## config.mk

```make
export PLATFORM = ihp-sg13g2
export DESIGN_NAME = player_state_engine
export DESIGN_NICKNAME = d
export VERILOG_FILES = /design/src/rtl/player_state_engine.sv
export SDC_FILE = /design/constraint.sdc
export NUM_CORES = 1
export LEC_CHECK = 0
export BUFFER_PORTS_ARGS = -buffer_cell sg13g2_buf_1
export CAP_MARGIN = 20
export CORE_MARGIN = 30
export CORE_UTILIZATION = 60
export CTS_CLUSTER_SIZE = 6
export DETAILED_ROUTE_END_ITERATION = 6
export GPL_TIMING_DRIVEN = 0
export PLACE_DENSITY = 0.82
export SLEW_MARGIN = 20
export SYNTH_ARGS = -nofsm -noshare
export SYNTH_HDL_FRONTEND = slang
export SYNTH_SLANG_ARGS = --single-unit
```

## constraint.sdc

```tcl
create_clock -name sys_clk -period 3.1 [get_ports sys_clk]
set_clock_uncertainty 0.15 [all_clocks]
set_input_delay 0.62 -clock sys_clk [delete_from_list [all_inputs] [get_ports sys_clk]]
set_output_delay 0.62 -clock sys_clk [all_outputs]
set_load 0.1 [all_outputs]
```

## src/rtl/player_state_engine.sv

```systemverilog
// Per-player fighter update engine: frame-gated 3-stage next-state/timer/position pipeline.
// Optional PLAYER_INPUT_BUFFER_EN adds a one-entry button buffer for presses made during non-actionable frames.
module player_state_engine #(
  parameter int POSITION_DEPTH     = 10,
  parameter int SPRITE_INDEX_DEPTH = 4,
  parameter int KICK_FRAMES        = 6,
  parameter int GRAB_FRAMES        = 8,
  parameter int WALK_FRAMES        = 4,
  parameter int END_FRAMES         = 8,
  parameter int F_WALK_SPEED       = 4,
  parameter int B_WALK_SPEED       = 2,
  parameter int PLAYER_WIDTH       = 32,
  parameter int ARENA_MAX          = 639,
  parameter int START_POS_P1       = 100,
  parameter int START_POS_P2       = 500
) (
  input  logic                          sys_clk,
  input  logic                          reset,
  input  logic                          frame_clk,
  input  logic [4:0]                    player_buttons,
  input  logic                          player_num,
  input  logic [POSITION_DEPTH-1:0]     other_player_position,
  input  logic                          player_attack_connected,
  input  logic                          opponent_attack_connected,
  output logic [2:0]                    next_state,
  output logic [SPRITE_INDEX_DEPTH-1:0] sprite_index,
  output logic [POSITION_DEPTH-1:0]     next_position,
  output logic                          done_gen
);

  localparam int PW1 = POSITION_DEPTH + 1;
  localparam int TW  = SPRITE_INDEX_DEPTH;

  localparam logic [2:0] S_NOTHING = 3'd0;
  localparam logic [2:0] S_WALK_F  = 3'd1;
  localparam logic [2:0] S_WALK_B  = 3'd2;
  localparam logic [2:0] S_BLOCK   = 3'd3;
  localparam logic [2:0] S_KICK    = 3'd4;
  localparam logic [2:0] S_GRAB    = 3'd5;
  localparam logic [2:0] S_WIN     = 3'd6;
  localparam logic [2:0] S_LOSE    = 3'd7;

  localparam int K_BUTTON  = 0;
  localparam int B_BUTTON  = 1;
  localparam int G_BUTTON  = 2;
  localparam int WB_BUTTON = 3;
  localparam int WF_BUTTON = 4;

  localparam logic [PW1-1:0] ARENA_HI  = PW1'(ARENA_MAX - PLAYER_WIDTH + 1);
  localparam logic [PW1-1:0] PW_EXT    = PW1'(PLAYER_WIDTH);
  localparam logic [PW1-1:0] F_STEP    = PW1'(F_WALK_SPEED);
  localparam logic [PW1-1:0] B_STEP    = PW1'(B_WALK_SPEED);
  localparam logic [TW-1:0]  KICK_LAST = TW'(KICK_FRAMES - 1);
  localparam logic [TW-1:0]  GRAB_LAST = TW'(GRAB_FRAMES - 1);
  localparam logic [TW-1:0]  WALK_LAST = TW'(WALK_FRAMES - 1);
  localparam logic [TW-1:0]  END_LAST  = TW'(END_FRAMES - 1);

  // Synchroniser and edge detector
  logic [1:0]                r_sync;
  logic                      r_sync_d;

  // Pipeline valid flags for T+1, T+2, T+3
  logic                      r_v1;
  logic                      r_v2;
  logic                      r_v3;

  // Frame snapshot
  logic [4:0]                r_btn;
  logic [POSITION_DEPTH-1:0] r_other;
  logic                      r_hit_own;
  logic                      r_hit_opp;
  logic                      r_snap_own;
  logic                      r_snap_opp;

  // Decision and committed state
  logic [2:0]                r_dec;
  logic [2:0]                r_state;
  logic [TW-1:0]             r_timer;
  logic [POSITION_DEPTH-1:0] r_pos;
  logic                      r_done;

  logic                      w_busy;
  logic                      w_tick;
  logic                      w_actionable;
  logic                      w_terminal;
  logic [4:0]                w_btn_eff;
  logic [2:0]                w_btn_state;
  logic [2:0]                w_dec;
  logic [TW-1:0]             w_last;
  logic [TW-1:0]             w_timer_next;
  logic                      w_moving;
  logic                      w_inc;
  logic [PW1-1:0]            w_step;
  logic [PW1-1:0]            w_pos_ext;
  logic [PW1-1:0]            w_other_ext;
  logic [PW1-1:0]            w_raw;
  logic [PW1-1:0]            w_arena;
  logic [PW1-1:0]            w_lim;
  logic [PW1-1:0]            w_col;

  assign w_busy = r_v1 | r_v2 | r_v3;
  assign w_tick = r_sync[1] & ~r_sync_d & ~w_busy;

  // The synchroniser keeps tracking through reset so a level held across reset is not seen as a new edge.
  always_ff @(posedge sys_clk) begin
    r_sync   <= {r_sync[0], frame_clk};
    r_sync_d <= r_sync[1];
  end

  always_comb begin
    w_actionable = 1'b0;
    case (r_state)
      S_NOTHING, S_WALK_F, S_WALK_B, S_BLOCK: w_actionable = 1'b1;
      S_KICK:                                 w_actionable = (r_timer == KICK_LAST);
      S_GRAB:                                 w_actionable = (r_timer == GRAB_LAST);
      default:                                w_actionable = 1'b0;
    endcase
  end

  assign w_terminal = (r_state == S_WIN) || (r_state == S_LOSE);

`ifdef PLAYER_INPUT_BUFFER_EN
  logic [4:0] r_buf;
  logic [1:0] r_buf_age;
  logic [4:0] w_btn_top;

  always_comb begin
    w_btn_top = '0;
    if (r_btn[K_BUTTON])       w_btn_top[K_BUTTON]  = 1'b1;
    else if (r_btn[B_BUTTON])  w_btn_top[B_BUTTON]  = 1'b1;
    else if (r_btn[G_BUTTON])  w_btn_top[G_BUTTON]  = 1'b1;
    else if (r_btn[WB_BUTTON]) w_btn_top[WB_BUTTON] = 1'b1;
    else if (r_btn[WF_BUTTON]) w_btn_top[WF_BUTTON] = 1'b1;
  end

  assign w_btn_eff = (w_actionable && (r_btn == '0)) ? r_buf : r_btn;

  always_ff @(posedge sys_clk) begin
    if (!reset) begin
      r_buf     <= '0;
      r_buf_age <= '0;
    end else if (r_v1) begin
      if ((w_dec == S_WIN) || (w_dec == S_LOSE) || w_actionable) begin
        r_buf     <= '0;
        r_buf_age <= '0;
      end else if (w_btn_top != '0) begin
        r_buf     <= w_btn_top;
        r_buf_age <= '0;
      end else if (r_buf != '0) begin
        if (r_buf_age == 2'd2) begin
          r_buf     <= '0;
          r_buf_age <= '0;
        end else begin
          r_buf_age <= r_buf_age + 2'd1;
        end
      end
    end
  end
`else
  assign w_btn_eff = r_btn;
`endif

  always_comb begin
    if (w_btn_eff[K_BUTTON])       w_btn_state = S_KICK;
    else if (w_btn_eff[B_BUTTON])  w_btn_state = S_BLOCK;
    else if (w_btn_eff[G_BUTTON])  w_btn_state = S_GRAB;
    else if (w_btn_eff[WB_BUTTON]) w_btn_state = S_WALK_B;
    else if (w_btn_eff[WF_BUTTON]) w_btn_state = S_WALK_F;
    else                           w_btn_state = S_NOTHING;
  end

  // A block absorbs the opponent's hit entirely; the frame then resolves as if no hit arrived.
  always_comb begin
    if (w_terminal)                                 w_dec = r_state;
    else if (r_snap_own && r_snap_opp)              w_dec = S_LOSE;
    else if (r_snap_own)                            w_dec = S_WIN;
    else if (r_snap_opp && (r_state != S_BLOCK))    w_dec = S_LOSE;
    else if (!w_actionable)                         w_dec = r_state;
    else                                            w_dec = w_btn_state;
  end

  always_comb begin
    case (r_dec)
      S_WALK_F, S_WALK_B: w_last = WALK_LAST;
      S_KICK:             w_last = KICK_LAST;
      S_GRAB:             w_last = GRAB_LAST;
      default:            w_last = '0;
    endcase
  end

  always_comb begin
    if (r_dec != r_state)
      w_timer_next = '0;
    else if ((r_dec == S_WIN) || (r_dec == S_LOSE))
      w_timer_next = (r_timer == END_LAST) ? r_timer : r_timer + TW'(1);
    else
      w_timer_next = (r_timer == w_last) ? '0 : r_timer + TW'(1);
  end

  assign w_moving    = (r_dec == S_WALK_F) || (r_dec == S_WALK_B);
  assign w_inc       = (r_dec == S_WALK_F) ^ player_num;
  assign w_step      = (r_dec == S_WALK_F) ? F_STEP : B_STEP;
  assign w_pos_ext   = {1'b0, r_pos};
  assign w_other_ext = {1'b0, r_other};

  always_comb begin
    if (!w_moving)
      w_raw = w_pos_ext;
    else if (w_inc)
      w_raw = w_pos_ext + w_step;
    else
      w_raw = (w_pos_ext < w_step) ? '0 : w_pos_ext - w_step;

    w_arena = (w_raw > ARENA_HI) ? ARENA_HI : w_raw;

    if (!player_num) begin
      w_lim = (w_other_ext < PW_EXT) ? '0 : w_other_ext - PW_EXT;
      w_col = (w_arena > w_lim) ? w_lim : w_arena;
    end else begin
      w_lim = w_other_ext + PW_EXT;
      w_col = (w_arena < w_lim) ? w_lim : w_arena;
    end
  end

  always_ff @(posedge sys_clk) begin
    if (!reset) begin
      r_v1       <= 1'b0;
      r_v2       <= 1'b0;
      r_v3       <= 1'b0;
      r_btn      <= '0;
      r_other    <= '0;
      r_hit_own  <= 1'b0;
      r_hit_opp  <= 1'b0;
      r_snap_own <= 1'b0;
      r_snap_opp <= 1'b0;
      r_dec      <= S_NOTHING;
      r_state    <= S_NOTHING;
      r_timer    <= '0;
      r_pos      <= player_num ? POSITION_DEPTH'(START_POS_P2) : POSITION_DEPTH'(START_POS_P1);
      r_done     <= 1'b0;
    end else begin
      r_v1      <= w_tick;
      r_v2      <= r_v1;
      r_v3      <= r_v2;
      r_hit_own <= (r_hit_own & ~w_tick) | player_attack_connected;
      r_hit_opp <= (r_hit_opp & ~w_tick) | opponent_attack_connected;
      if (w_tick) begin
        r_btn      <= player_buttons;
        r_other    <= other_player_position;
        r_snap_own <= r_hit_own;
        r_snap_opp <= r_hit_opp;
        r_done     <= 1'b0;
      end
      if (r_v1)
        r_dec <= w_dec;
      if (r_v2) begin
        r_state <= r_dec;
        r_timer <= w_timer_next;
        r_pos   <= w_col[PW1-1] ? '1 : w_col[POSITION_DEPTH-1:0];
        r_done  <= 1'b1;
      end
    end
  end

  assign next_state    = r_state;
  assign sprite_index  = r_timer;
  assign next_position = r_pos;
  assign done_gen      = r_done;

endmodule
```

==> results.md, run 1 <==
- Max-fanout violation count: 0
- Wl on Metal2: roughly 8900 µm
- Drt pass-1 iters: 5
- Static leakage: 287 nW
- N_taps: 0
- Period minus WS final: 3.01 ns
- Clock sinks: 46
- Ant. Diodes: 0
- Clk pwr share: 16.9%
- Fin. Hold Viols: 0
- Number of global-route vias before repair: 4,523
- Fmax: 333 MHz
- Commonest non-fill, non-tap cells in the layout: buf_1 (112), o21ai_1 (57), nor2_1 (48), dfrbpq_1 (46), tiehi (46)
- Num rows: 30
- Min-delay worst type: reg2reg
- Htree depth: 3
- Initial drt markers: ~420
- Endpoint class of the critical path: register
- Antenna Violating Nets Remaining: 0
- Share of layout cells above drive strength 1: 8.76%
- Crit start category: input pin
- Syn Inst Count: 587
- Post-Route WL: roughly 18,000 µm
- Hold_ws: 0.0507 ns
- Unique masters post-synth: 39
- Finish-stage setup viols: 0
- IO Count: 39
- Max cap viols: 0
- Die H: 174 µm
- Initial core utilization: 60.5%
- Routability cong.: 0.519
- Grt ovf: 0
- Final Max Tran Viols: 0
- Combinational group share of total power: 25.0%
- Critical Setup Path Class: in2reg
- Final period utilization: 97.0%
- Maximum fanout along the worst path: 8
- Tot Pwr: ~1.4 mW
- Worst-path clk slew: 0.05 ns
- Post-synthesis sequential area ratio: 29.0%
- Mapped Area: 7770 µm²
- Die Wd: 174 µm
- Worst-margin pin slew: 0.444 ns
- Drc violations: 0
- Worst slew margin: 82.3%
- Metal3 WL: 7710 µm
- Metal4 routed WL: 1260 µm
- Commonest non-fill, non-tap cell in the layout: buf_1
- Core ar.: roughly 13,000 µm²
- CP arrival: 2.92 ns
- Yosys top cell area share: 29.0%
- Hold path startpoint: r_sync[0]$_DFF_P_
- Switch share: 25.0%
- #FFs+latches synth: 46
- PortBufs: 37
- VDD IR-drop max: 0.00244 V
- Worst skew pair latency: between 0.2 and 0.25 ns
- Outcome: finished clean
- RSZ-0062 raised after global routing: no
- Yosys Warn Count: 1
- Layout Nets: ~750
- TritonCTS buffer count: 9
- CTS tree: built
- Top cells by area, synth: dfrbpq_1 (29%), o21ai_1 (6.7%), mux2_1 (6.5%)
- Routed WL per cell: 24.4 µm
- Vias per cell: 6.41
- Die area: between 30,000 and 40,000 µm²
- Largest net degree at the start of global routing: 9
- First-pass GRT wire length: about 28,000 µm
- Initial antenna violation count: 0
- Syn avg cell area: between 10 and 15 µm²
- Power Density: 159 nW/µm²
- Clk root buf: buf_4
- Post-synth top area cell: dfrbpq_1
- CP required: 3.02 ns
- Seq pwr share: between 50 and 60%
- R2R Path Start: r_dec[2]$_SDFFE_PN0P_
- Via count: 4,689
- NetSw: 357 µW
- Crit path from: player_num
- Total Routing Usage GR: 7.76%
- Dominant synthesized flop cell: dfrbpq_1
- Hold_buf cts: 0
- Final HPWL DP: 14,300 µm
- P&R area growth vs syn: 15.4%
- Int Power: 1.07 mW
- Clk buf depth: 2
-- worst max-delay path, stage by stage --
cell      delay (ns)
buf_2           0.08
buf_16          0.08
buf_4           0.09
nor2b_1         0.08
o21ai_1         0.14
nand2_1         0.12
or4_1           0.21
a22oi_1         0.09
buf_2           0.11
buf_4           0.11
nand2b_2        0.13
a221oi_1        0.10
buf_4           0.11
o21ai_1         0.10
a22oi_1         0.07
o21ai_1         0.17
nand2_2         0.09
buf_8           0.10
mux2_1          0.12
a221oi_1        0.19
-- flip-flops by register name, summed over array words and instances (netlist names), 2 cells and up --
signal / cells
next_state: 3
r_other: 10
next_position: 10
r_sync: 2
r_dec: 3
sprite_index: 4
r_btn: 5
-- per-layer routing --
layer	GRT usage, %	share of wire [%]	up-vias
Metal4	0.204	7.0	4
Metal3	11.8	43	245
Metal5	0	0.084	-
Metal1	-	-	2344
Metal2	20.0	50	2096
-- cell type report --
| type | instances | area [µm²] |
|---|---|---|
| inverter | 26 | 151 |
| fill | 647 | 3880 |
| tie | 46 | 334 |
| timing repair buffer | 91 | 713 |
| clock buffer | 9 | 131 |
| clock inverter | 2 | 10.9 |
| buffer | 53 | 575 |
| multi-input combinational | 458 | 4800 |
| sequential | 46 | 2250 |
-- timing repair --
item	CTS	global route
gates cloned	0	0
endpoints found under the setup margin	9	9
gates resized for setup	6	16
setup buffers	3	22
pin swaps	2	23
-- worst paths after layout --
check / cells after the start / to / slack, ns
setup reg to reg: 20 / next_position[4]$_DFFE_PP_ / 0.14
setup / recovery: 20 / next_position[4]$_DFFE_PP_ / 0.09
hold reg to reg: 0 / r_sync[1]$_DFF_P_ / 0.05
hold / removal: 0 / r_sync[1]$_DFF_P_ / 0.05
-- cells in the mapped netlist, drive strengths merged, types with 14 or more instances --
cell    count
mux2       28
nand2      48
o21ai      57
inv        26
nand3      14
a22oi      20
and2       35
dfrbpq     46
nor2b      15
nor2       52
a221oi     22
a21oi      43
a21o       24
nand2b     15
buf        56
nor3       14
-- per-stage QoR --
step                      setup WS [ns]  cells  area, µm²  setup TNS, ns  utilization [%]
after floorplan                   0.249    632       8100              0                -
after global placement           -0.261    669       8370          -1.54             65.1
after detailed placement         -0.430    698       8580          -3.21             66.8
after CTS                       0.00665    712       8750              0             68.1
after global routing            0.00590    731       8970              0             69.8
final                            0.0944    731       8970              0             69.8
-- power by group through the flow --
stage / combinational (mW) / sequential, mW / clock, mW
final: 0.357 / 0.832 / 0.241
after global routing: 0.386 / 0.833 / 0.269
after CTS: 0.336 / 0.832 / 0.250
after detailed placement: 0.332 / 0.842 / 0
after global placement: 0.315 / 0.842 / 0
after floorplan: 0.231 / 0.865 / 0
-- cells by family (layout without fill, tap and decap cells) --
group	after synthesis	count (layout)	share of synthesized area, %
other	1	46	0.0934
AOI/OAI and AO/OA	166	166	22.7
xor gates and xnor gates	16	16	2.99
DFF	46	46	29.0
and+or+nand+nor	248	248	29.3
muxes	28	28	6.54
buffers and inverters	82	181	9.41
Note: power is estimated with default switching activity, not from simulation.
==> inputs of run 2 (changes only) <==
--- a/config.mk
+++ b/config.mk
@@ -8,11 +8,11 @@
 export BUFFER_PORTS_ARGS = -buffer_cell sg13g2_buf_1
 export CAP_MARGIN = 20
 export CORE_MARGIN = 30
-export CORE_UTILIZATION = 60
+export CORE_UTILIZATION = 62
 export CTS_CLUSTER_SIZE = 6
 export DETAILED_ROUTE_END_ITERATION = 6
 export GPL_TIMING_DRIVEN = 0
-export PLACE_DENSITY = 0.82
+export PLACE_DENSITY = 0.81
 export SLEW_MARGIN = 20
 export SYNTH_ARGS = -nofsm -noshare
 export SYNTH_HDL_FRONTEND = slang
==> results.md, run 2 (same netlist as run 1, synthesis figures left out) <==
- Crit path capture: next_position[4]$_DFFE_PP_
- Fmax: 333 MHz (about the same)
- Endpoint class of the critical path: register
- CP required: 3.03 ns (about the same)
- R2R Path Start: r_dec[1]$_SDFFE_PN0P_
- CTS tree: built
- Wl on Metal2: 8890 µm (+0.20%)
- Share of layout cells above drive strength 1: 8.69% (-0.065 points)
- Crit path cell chain: buf_4 > buf_16 > nor2b_1 > o21ai_1 > nand2_1 > or4_1 > a22oi_1 > buf_2 > buf_2 > nand2b_2 > a221oi_1 > buf_4 > buf_1 > a21o_1 > a22oi_1 > a21oi_2 > nor2_2 > mux2_1 > a221oi_1
- Worst-margin pin slew: 0.438 ns (-0.00611 ns)
- Worst-path clk slew: 0.05 ns (about the same)
- Die H: 172 µm (-1.1%)
- Tot Pwr: 1.44 mW (+0.82%)
- Post-Route WL: 18,600 µm (+4.2%)
- CP arrival: 2.93 ns (about the same)
- Final HPWL DP: 14,600 µm (+2.3%)
- Hold_buf cts: 0 (unchanged)
- Static leakage: 244 nW (-15%)
- Finish-stage setup viols: 0 (unchanged)
- Clk buf depth: 2 (unchanged)
- Metal3 WL: 7980 µm (+3.4%)
- Fin. Hold Viols: 0 (unchanged)
- Max-fanout violation count: 0 (unchanged)
- IO Count: 39 (unchanged)
- Die Wd: 172 µm (-1.1%)
- Critical Setup Path Class: in2reg
- N_taps: 0 (unchanged)
- Metal4 routed WL: 1670 µm (+33%)
- Crit path from: player_num
- Core ar.: 12,200 µm² (-5.0%)
- Clk root buf: buf_4
- Clock sinks: 46 (unchanged)
- Fin util: 72.7% (+2.9 points)
- First-pass GRT wire length: 28,500 µm (+1.6%)
- Maximum fanout along the worst path: 8 (unchanged)
- Min-delay worst type: reg2reg
- Initial drt markers: 419 (+0.24%)
- Crit start category: input pin
- Initial core utilization: 63.7% (+3.2 points)
- Final Max Tran Viols: 0 (unchanged)
- Worst skew pair latency: 0.24 ns (about the same)
- Num rows: 29 (-3.3%)
- Number of global-route vias before repair: 4,480 (-0.95%)
- Antenna Violating Nets Remaining: 0 (unchanged)
- VDD IR-drop max: 0.00181 V (-26%)
- P&R area growth vs syn: 14.3%
- Filler Cell Count: 641 (-0.93%)
- Final period utilization: 96.9% (about the same)
- Grt ovf: 0 (unchanged)
- Critical path depth in cells: 19 (-5.0%)
- Routed WL per cell: 25.7 µm (+5.1%)
- Crit path buf inv count: 6 (-1)
- Commonest non-fill, non-tap cells in the layout: buf_1 (108), o21ai_1 (57), nor2_1 (48), dfrbpq_1 (46), tiehi (46)
- Drc violations: 0 (unchanged)
- Critical path's slowest cell: or4_1
- R2R cell count: 21 (+5.0%)
- Vias per cell: 6.66 (+3.8%)
- Routability cong.: 0.531 (+2.3%)
- Max Used Layer: Metal5
- Delay of the slowest critical-path stage: 0.21 ns (about the same)
- Die area: 29,600 µm² (-2.1%)
- FF-to-FF End: next_position[4]$_DFFE_PP_
- Worst slew margin: 82.5% (+0.24 points)
- Via count: 4,828 (+3.0%)
- Drt pass-1 iters: 5 (unchanged)
- R2r setup slk: 0.1 ns (-0.04 ns)
- Initial antenna violation count: 0 (unchanged)
- Power Density: 162 nW/µm² (+1.9%)
- Layout Nets: 746 (-0.80%)
- Htree depth: 3 (unchanged)
- Period minus WS final: 3.00 ns (-0.00251 ns)
- Total Routing Usage GR: 8.33% (+0.57 points)
- TritonCTS buffer count: 9 (unchanged)
- Ant. Diodes: 0 (unchanged)
- Largest delay share family, worst path: compound AO/OA/AOI/OAI gates
- PortBufs: 37 (unchanged)
- Largest net degree at the start of global routing: 9 (unchanged)
- Max cap viols: 0 (unchanged)
- Commonest non-fill, non-tap cell in the layout: buf_1
- Outcome: finished clean
==> run 2: cell count changes in the layout (fill, tap and decap cells not counted), moves of 2 or more <==
cell / change
buf_1: -4
buf_4: -2
buf_2: +2
buf_8: -2
==> run 2: cell type report <==
cell class / count / area [µm²] / share of cell area (%)
Clock inverter: 2 / 10.9 / 0.123
Inverter: 26 / 151 / 1.70
Timing Repair Buffer: 88 / 720 / 8.11
Multi-Input combinational cell: 458 / 4800 / 54.0
Buffer: 50 / 481 / 5.41
Clock buffer: 9 / 131 / 1.47
Sequential cell: 46 / 2250 / 25.4
Tie cell: 46 / 334 / 3.76
==> run 2: worst min-delay path by stage <==
stage / startpoint / to / slack (ns) / cells after the start
6_report: r_sync[0]$_DFF_P_ / r_sync[1]$_DFF_P_ / 0.05 / 0
5_1_grt: r_sync[0]$_DFF_P_ / r_sync[1]$_DFF_P_ / 0.06 / 0
4_1_cts: r_sync[0]$_DFF_P_ / r_sync[1]$_DFF_P_ / 0.05 / 0
3_5_place_dp: r_sync[0]$_DFF_P_ / r_sync[1]$_DFF_P_ / 0.04 / 0
3_3_place_gp: r_sync[0]$_DFF_P_ / r_sync[1]$_DFF_P_ / 0.03 / 0
2_1_floorplan: r_sync[0]$_DFF_P_ / r_sync[1]$_DFF_P_ / 0.03 / 0
==> run 2: repair_timing <==
item                                    CTS  global route
pin swaps                                 2            19
resized for setup                         5            18
endpoints found under the setup margin    9             9
setup buffers                             7            15
cloned                                    0             0
==> run 2: metal layers <==
| layer | vias up | GRT usage (%) |
|---|---|---|
| Metal3 | 308 | 12.7 |
| Metal1 | 2325 | - |
| Metal4 | 13 | 0.307 |
| Metal2 | 2182 | 21.2 |
| Metal5 | - | 0 |
==> run 2: power breakdown <==
part / internal [mW] / total (mW) / switching [mW]
combinational: 0.137 / 0.354 / 0.217
sequential: 0.821 / 0.832 / 0.0102
clock: 0.109 / 0.256 / 0.147
total: 1.07 / 1.44 / 0.374
==> run 2: per-stage QoR <==
stage / hold WS [ns] / worst slack (ns) / instances / cell area (µm²) / setup TNS (ns)
2_1_floorplan: 0.0336 / 0.249 / 632 / 8100 / 0
3_3_place_gp: 0.0343 / -0.268 / 669 / 8370 / -1.66
3_5_place_dp: 0.0380 / -0.493 / 698 / 8580 / -3.75
4_1_cts: 0.0516 / -0.00259 / 716 / 8780 / -0.00259
5_1_grt: 0.0564 / -0.0221 / 725 / 8880 / -0.0342
6_report: 0.0514 / 0.0969 / 725 / 8880 / 0
==> inputs of run 3 (changes only) <==
--- a/config.mk
+++ b/config.mk
@@ -5,7 +5,7 @@
 export SDC_FILE = /design/constraint.sdc
 export NUM_CORES = 1
 export LEC_CHECK = 0
-export BUFFER_PORTS_ARGS = -buffer_cell sg13g2_buf_1
+export BUFFER_PORTS_ARGS = -buffer_cell sg13g2_buf_2
 export CAP_MARGIN = 20
 export CORE_MARGIN = 30
 export CORE_UTILIZATION = 62
@@ -13,6 +13,7 @@
 export DETAILED_ROUTE_END_ITERATION = 6
 export GPL_TIMING_DRIVEN = 0
 export PLACE_DENSITY = 0.81
+export RECOVER_POWER = 50
 export SLEW_MARGIN = 20
 export SYNTH_ARGS = -nofsm -noshare
 export SYNTH_HDL_FRONTEND = slang
==> results.md, run 3 (same netlist as run 1, synthesis figures left out) <==
- Number of global-route vias before repair: 4,512 (+0.71%)
- Share of layout cells above drive strength 1: 11.4% (+2.7 points)
- Hold path cells: 0 (unchanged)
- R2R cell count: 20 (-4.8%)
- Tot Pwr: 1.45 mW (+0.42%)
- Worst skew pair latency: 0.24 ns (about the same)
- Static leakage: 246 nW (+0.50%)
- Total Routing Usage GR: 8.37% (+0.040 points)
- Initial drt markers: 357 (-15%)
- Worst-margin pin slew: 0.435 ns (-0.00311 ns)
- CTS tree: built
- Layout Nets: 747 (+0.13%)
- Power Density: 162 nW/µm² (about the same)
- Die area: 29,600 µm² (unchanged)
- CP required: 3.06 ns (+0.03 ns)
- Routability cong.: 0.523 (-1.4%)
- Metal3 WL: 8010 µm (+0.40%)
- Wl on Metal2: 8940 µm (+0.54%)
- Worst-path clk slew: 0.05 ns (about the same)
- Die Wd: 172 µm (unchanged)
- Vias per cell: 6.58 (-1.3%)
- Crit path cell chain: buf_4 > buf_8 > and2_1 > a22oi_1 > buf_1 > nor4_2 > a221oi_1 > and3_1 > buf_8 > and2_2 > buf_8 > a221oi_1 > buf_4 > o21ai_1 > a22oi_1 > o21ai_1 > buf_1 > buf_1 > buf_1 > a221oi_1 > o21ai_1
- VDD IR-drop max: 0.00167 V (-7.3%)
- Htree depth: 3 (unchanged)
- Clk root buf: buf_4
- Filler Cell Count: 622 (-3.0%)
- Crit start category: input pin
- Drt pass-1 iters: 4 (-1)
- Outcome: finished clean
- CP arrival: 2.97 ns (+0.04 ns)
- Max-fanout violation count: 0 (unchanged)
- Num rows: 29 (unchanged)
- Worst slew margin: 82.6% (+0.12 points)
- Max cap viols: 0 (unchanged)
- N_taps: 0 (unchanged)
- Endpoint class of the critical path: register
- Initial antenna violation count: 0 (unchanged)
- Routed WL per cell: 25.4 µm (-1.2%)
- Final HPWL DP: 14,500 µm (-0.70%)
- Finish-stage setup viols: 0 (unchanged)
- Commonest non-fill, non-tap cells in the layout: buf_1 (87), o21ai_1 (57), nor2_1 (48), dfrbpq_1 (46), tiehi (46)
- Critical Setup Path Class: in2reg
- Antenna Violating Nets Remaining: 0 (unchanged)
- Min-delay worst type: reg2reg
- Final period utilization: 97.3% (+0.38 points)
- Commonest non-fill, non-tap cell in the layout: buf_1
- Int Power: 1.07 mW (+0.31%)
- Drc violations: 0 (unchanged)
- Post-Place Setup Slack: -0.456 ns (+0.0372 ns)
- Core ar.: 12,200 µm² (unchanged)
- Metal4 routed WL: 1360 µm (-19%)
- Final Max Tran Viols: 0 (unchanged)
- P&R area growth vs syn: 14.8%
- PortBufs: 37 (unchanged)
- Maximum fanout along the worst path: 8 (unchanged)
- Initial core utilization: 63.7% (unchanged)
- Die H: 172 µm (unchanged)
- Switch share: 26.0% (+0.081 points)
- First-pass GRT wire length: 28,700 µm (+0.71%)
- Seq pwr share: 57.4% (-0.3 points)
- Fmax: 332 MHz (-0.39%)
- Ant. Diodes: 0 (unchanged)
- Via count: 4,774 (-1.1%)
- Worst setup margin: 0.0852 ns (-0.0117 ns)
- TritonCTS buffer count: 9 (unchanged)
- Period minus WS final: 3.01 ns (+0.0117 ns)
- Clk pwr share: 18.0% (+0.2 points)
- NetSw: 377 µW (+0.73%)
- Clk buf depth: 2 (unchanged)
- Critical path's slowest cell: a221oi_1
- Post-Route WL: 18,400 µm (-1.0%)
- Clock sinks: 46 (unchanged)
- Delay of the slowest critical-path stage: 0.20 ns (about the same)
- Most used cell, CP: buf_1
- Combinational group share of total power: 24.5% (about the same)
- Fin. Hold Viols: 0 (unchanged)
- Final TNS setup: 0 ns (unchanged)
- IO Count: 39 (unchanged)
- Grt ovf: 0 (unchanged)
- Largest net degree at the start of global routing: 9 (unchanged)
run 3: changes by cell type in the layout (fill, tap and decap cells not counted), sizes merged:
cell  change
buf       +1
run 3: power by group through the flow:
stage	Combinational [mW]	Sequential, mW	Clock, mW
6_report	0.356	0.832	0.261
5_1_grt	0.384	0.832	0.285
4_1_cts	0.341	0.831	0.266
3_5_place_dp	0.337	0.843	0
3_3_place_gp	0.319	0.842	0
2_1_floorplan	0.231	0.865	0
run 3: final timing paths:
| path | start | slack, ns | to |
|---|---|---|---|
| hold / removal | r_sync[0]$_DFF_P_ | 0.05 | r_sync[1]$_DFF_P_ |
| hold reg to reg | r_sync[0]$_DFF_P_ | 0.05 | r_sync[1]$_DFF_P_ |
| setup / recovery | player_num | 0.09 | next_position[1]$_SDFFCE_PN0P_ |
| setup reg to reg | r_dec[1]$_SDFFE_PN0P_ | 0.14 | next_position[1]$_SDFFCE_PN0P_ |
run 3: layout make-up:
cell class	count	area [µm²]	area share [%]
clock inverter	2	10.9	0.122
clock buffer	9	131	1.46
timing repair buffer	87	719	8.06
sequential	46	2250	25.3
buffer	52	528	5.92
inverter	26	151	1.69
tie	46	334	3.74
multi-input combinational	458	4790	53.7
run 3: per-layer routing:
| metal | up-vias | share of wire, % | track usage, % |
|---|---|---|---|
| Metal1 | 2327 | - | - |
| Metal3 | 284 | 43 | 12.8 |
| Metal5 | - | 0.64 | 0 |
| Metal2 | 2141 | 49 | 21.2 |
| Metal4 | 22 | 7.4 | 0.368 |
run 3: stage by stage:
step / instances / util, % / hold WS [ns] / instance area, µm²
after global routing: 726 / 73.1 / 0.0566 / 8920
after floorplan: 632 / - / 0.0336 / 8100
final: 726 / 73.1 / 0.0508 / 8920
after detailed placement: 698 / 70.8 / 0.0378 / 8640
after CTS: 714 / 72.4 / 0.0511 / 8830
after global placement: 669 / 69.1 / 0.0342 / 8430
run 3: worst max-delay path, delay by kind of cell:
kind / cells / cell delay, ns
buffers and inverters: 9 / 0.84
and+or+nand+nor: 4 / 0.49
AOI/OAI and AO/OA: 8 / 1.01
run 3: timing repair:
action / CTS / global route
hold buffers: 0 / 0
gates resized for setup: 5 / 14
pin swaps: 3 / 17
setup buffers: 5 / 16
endpoints found under the setup margin: 9 / 9
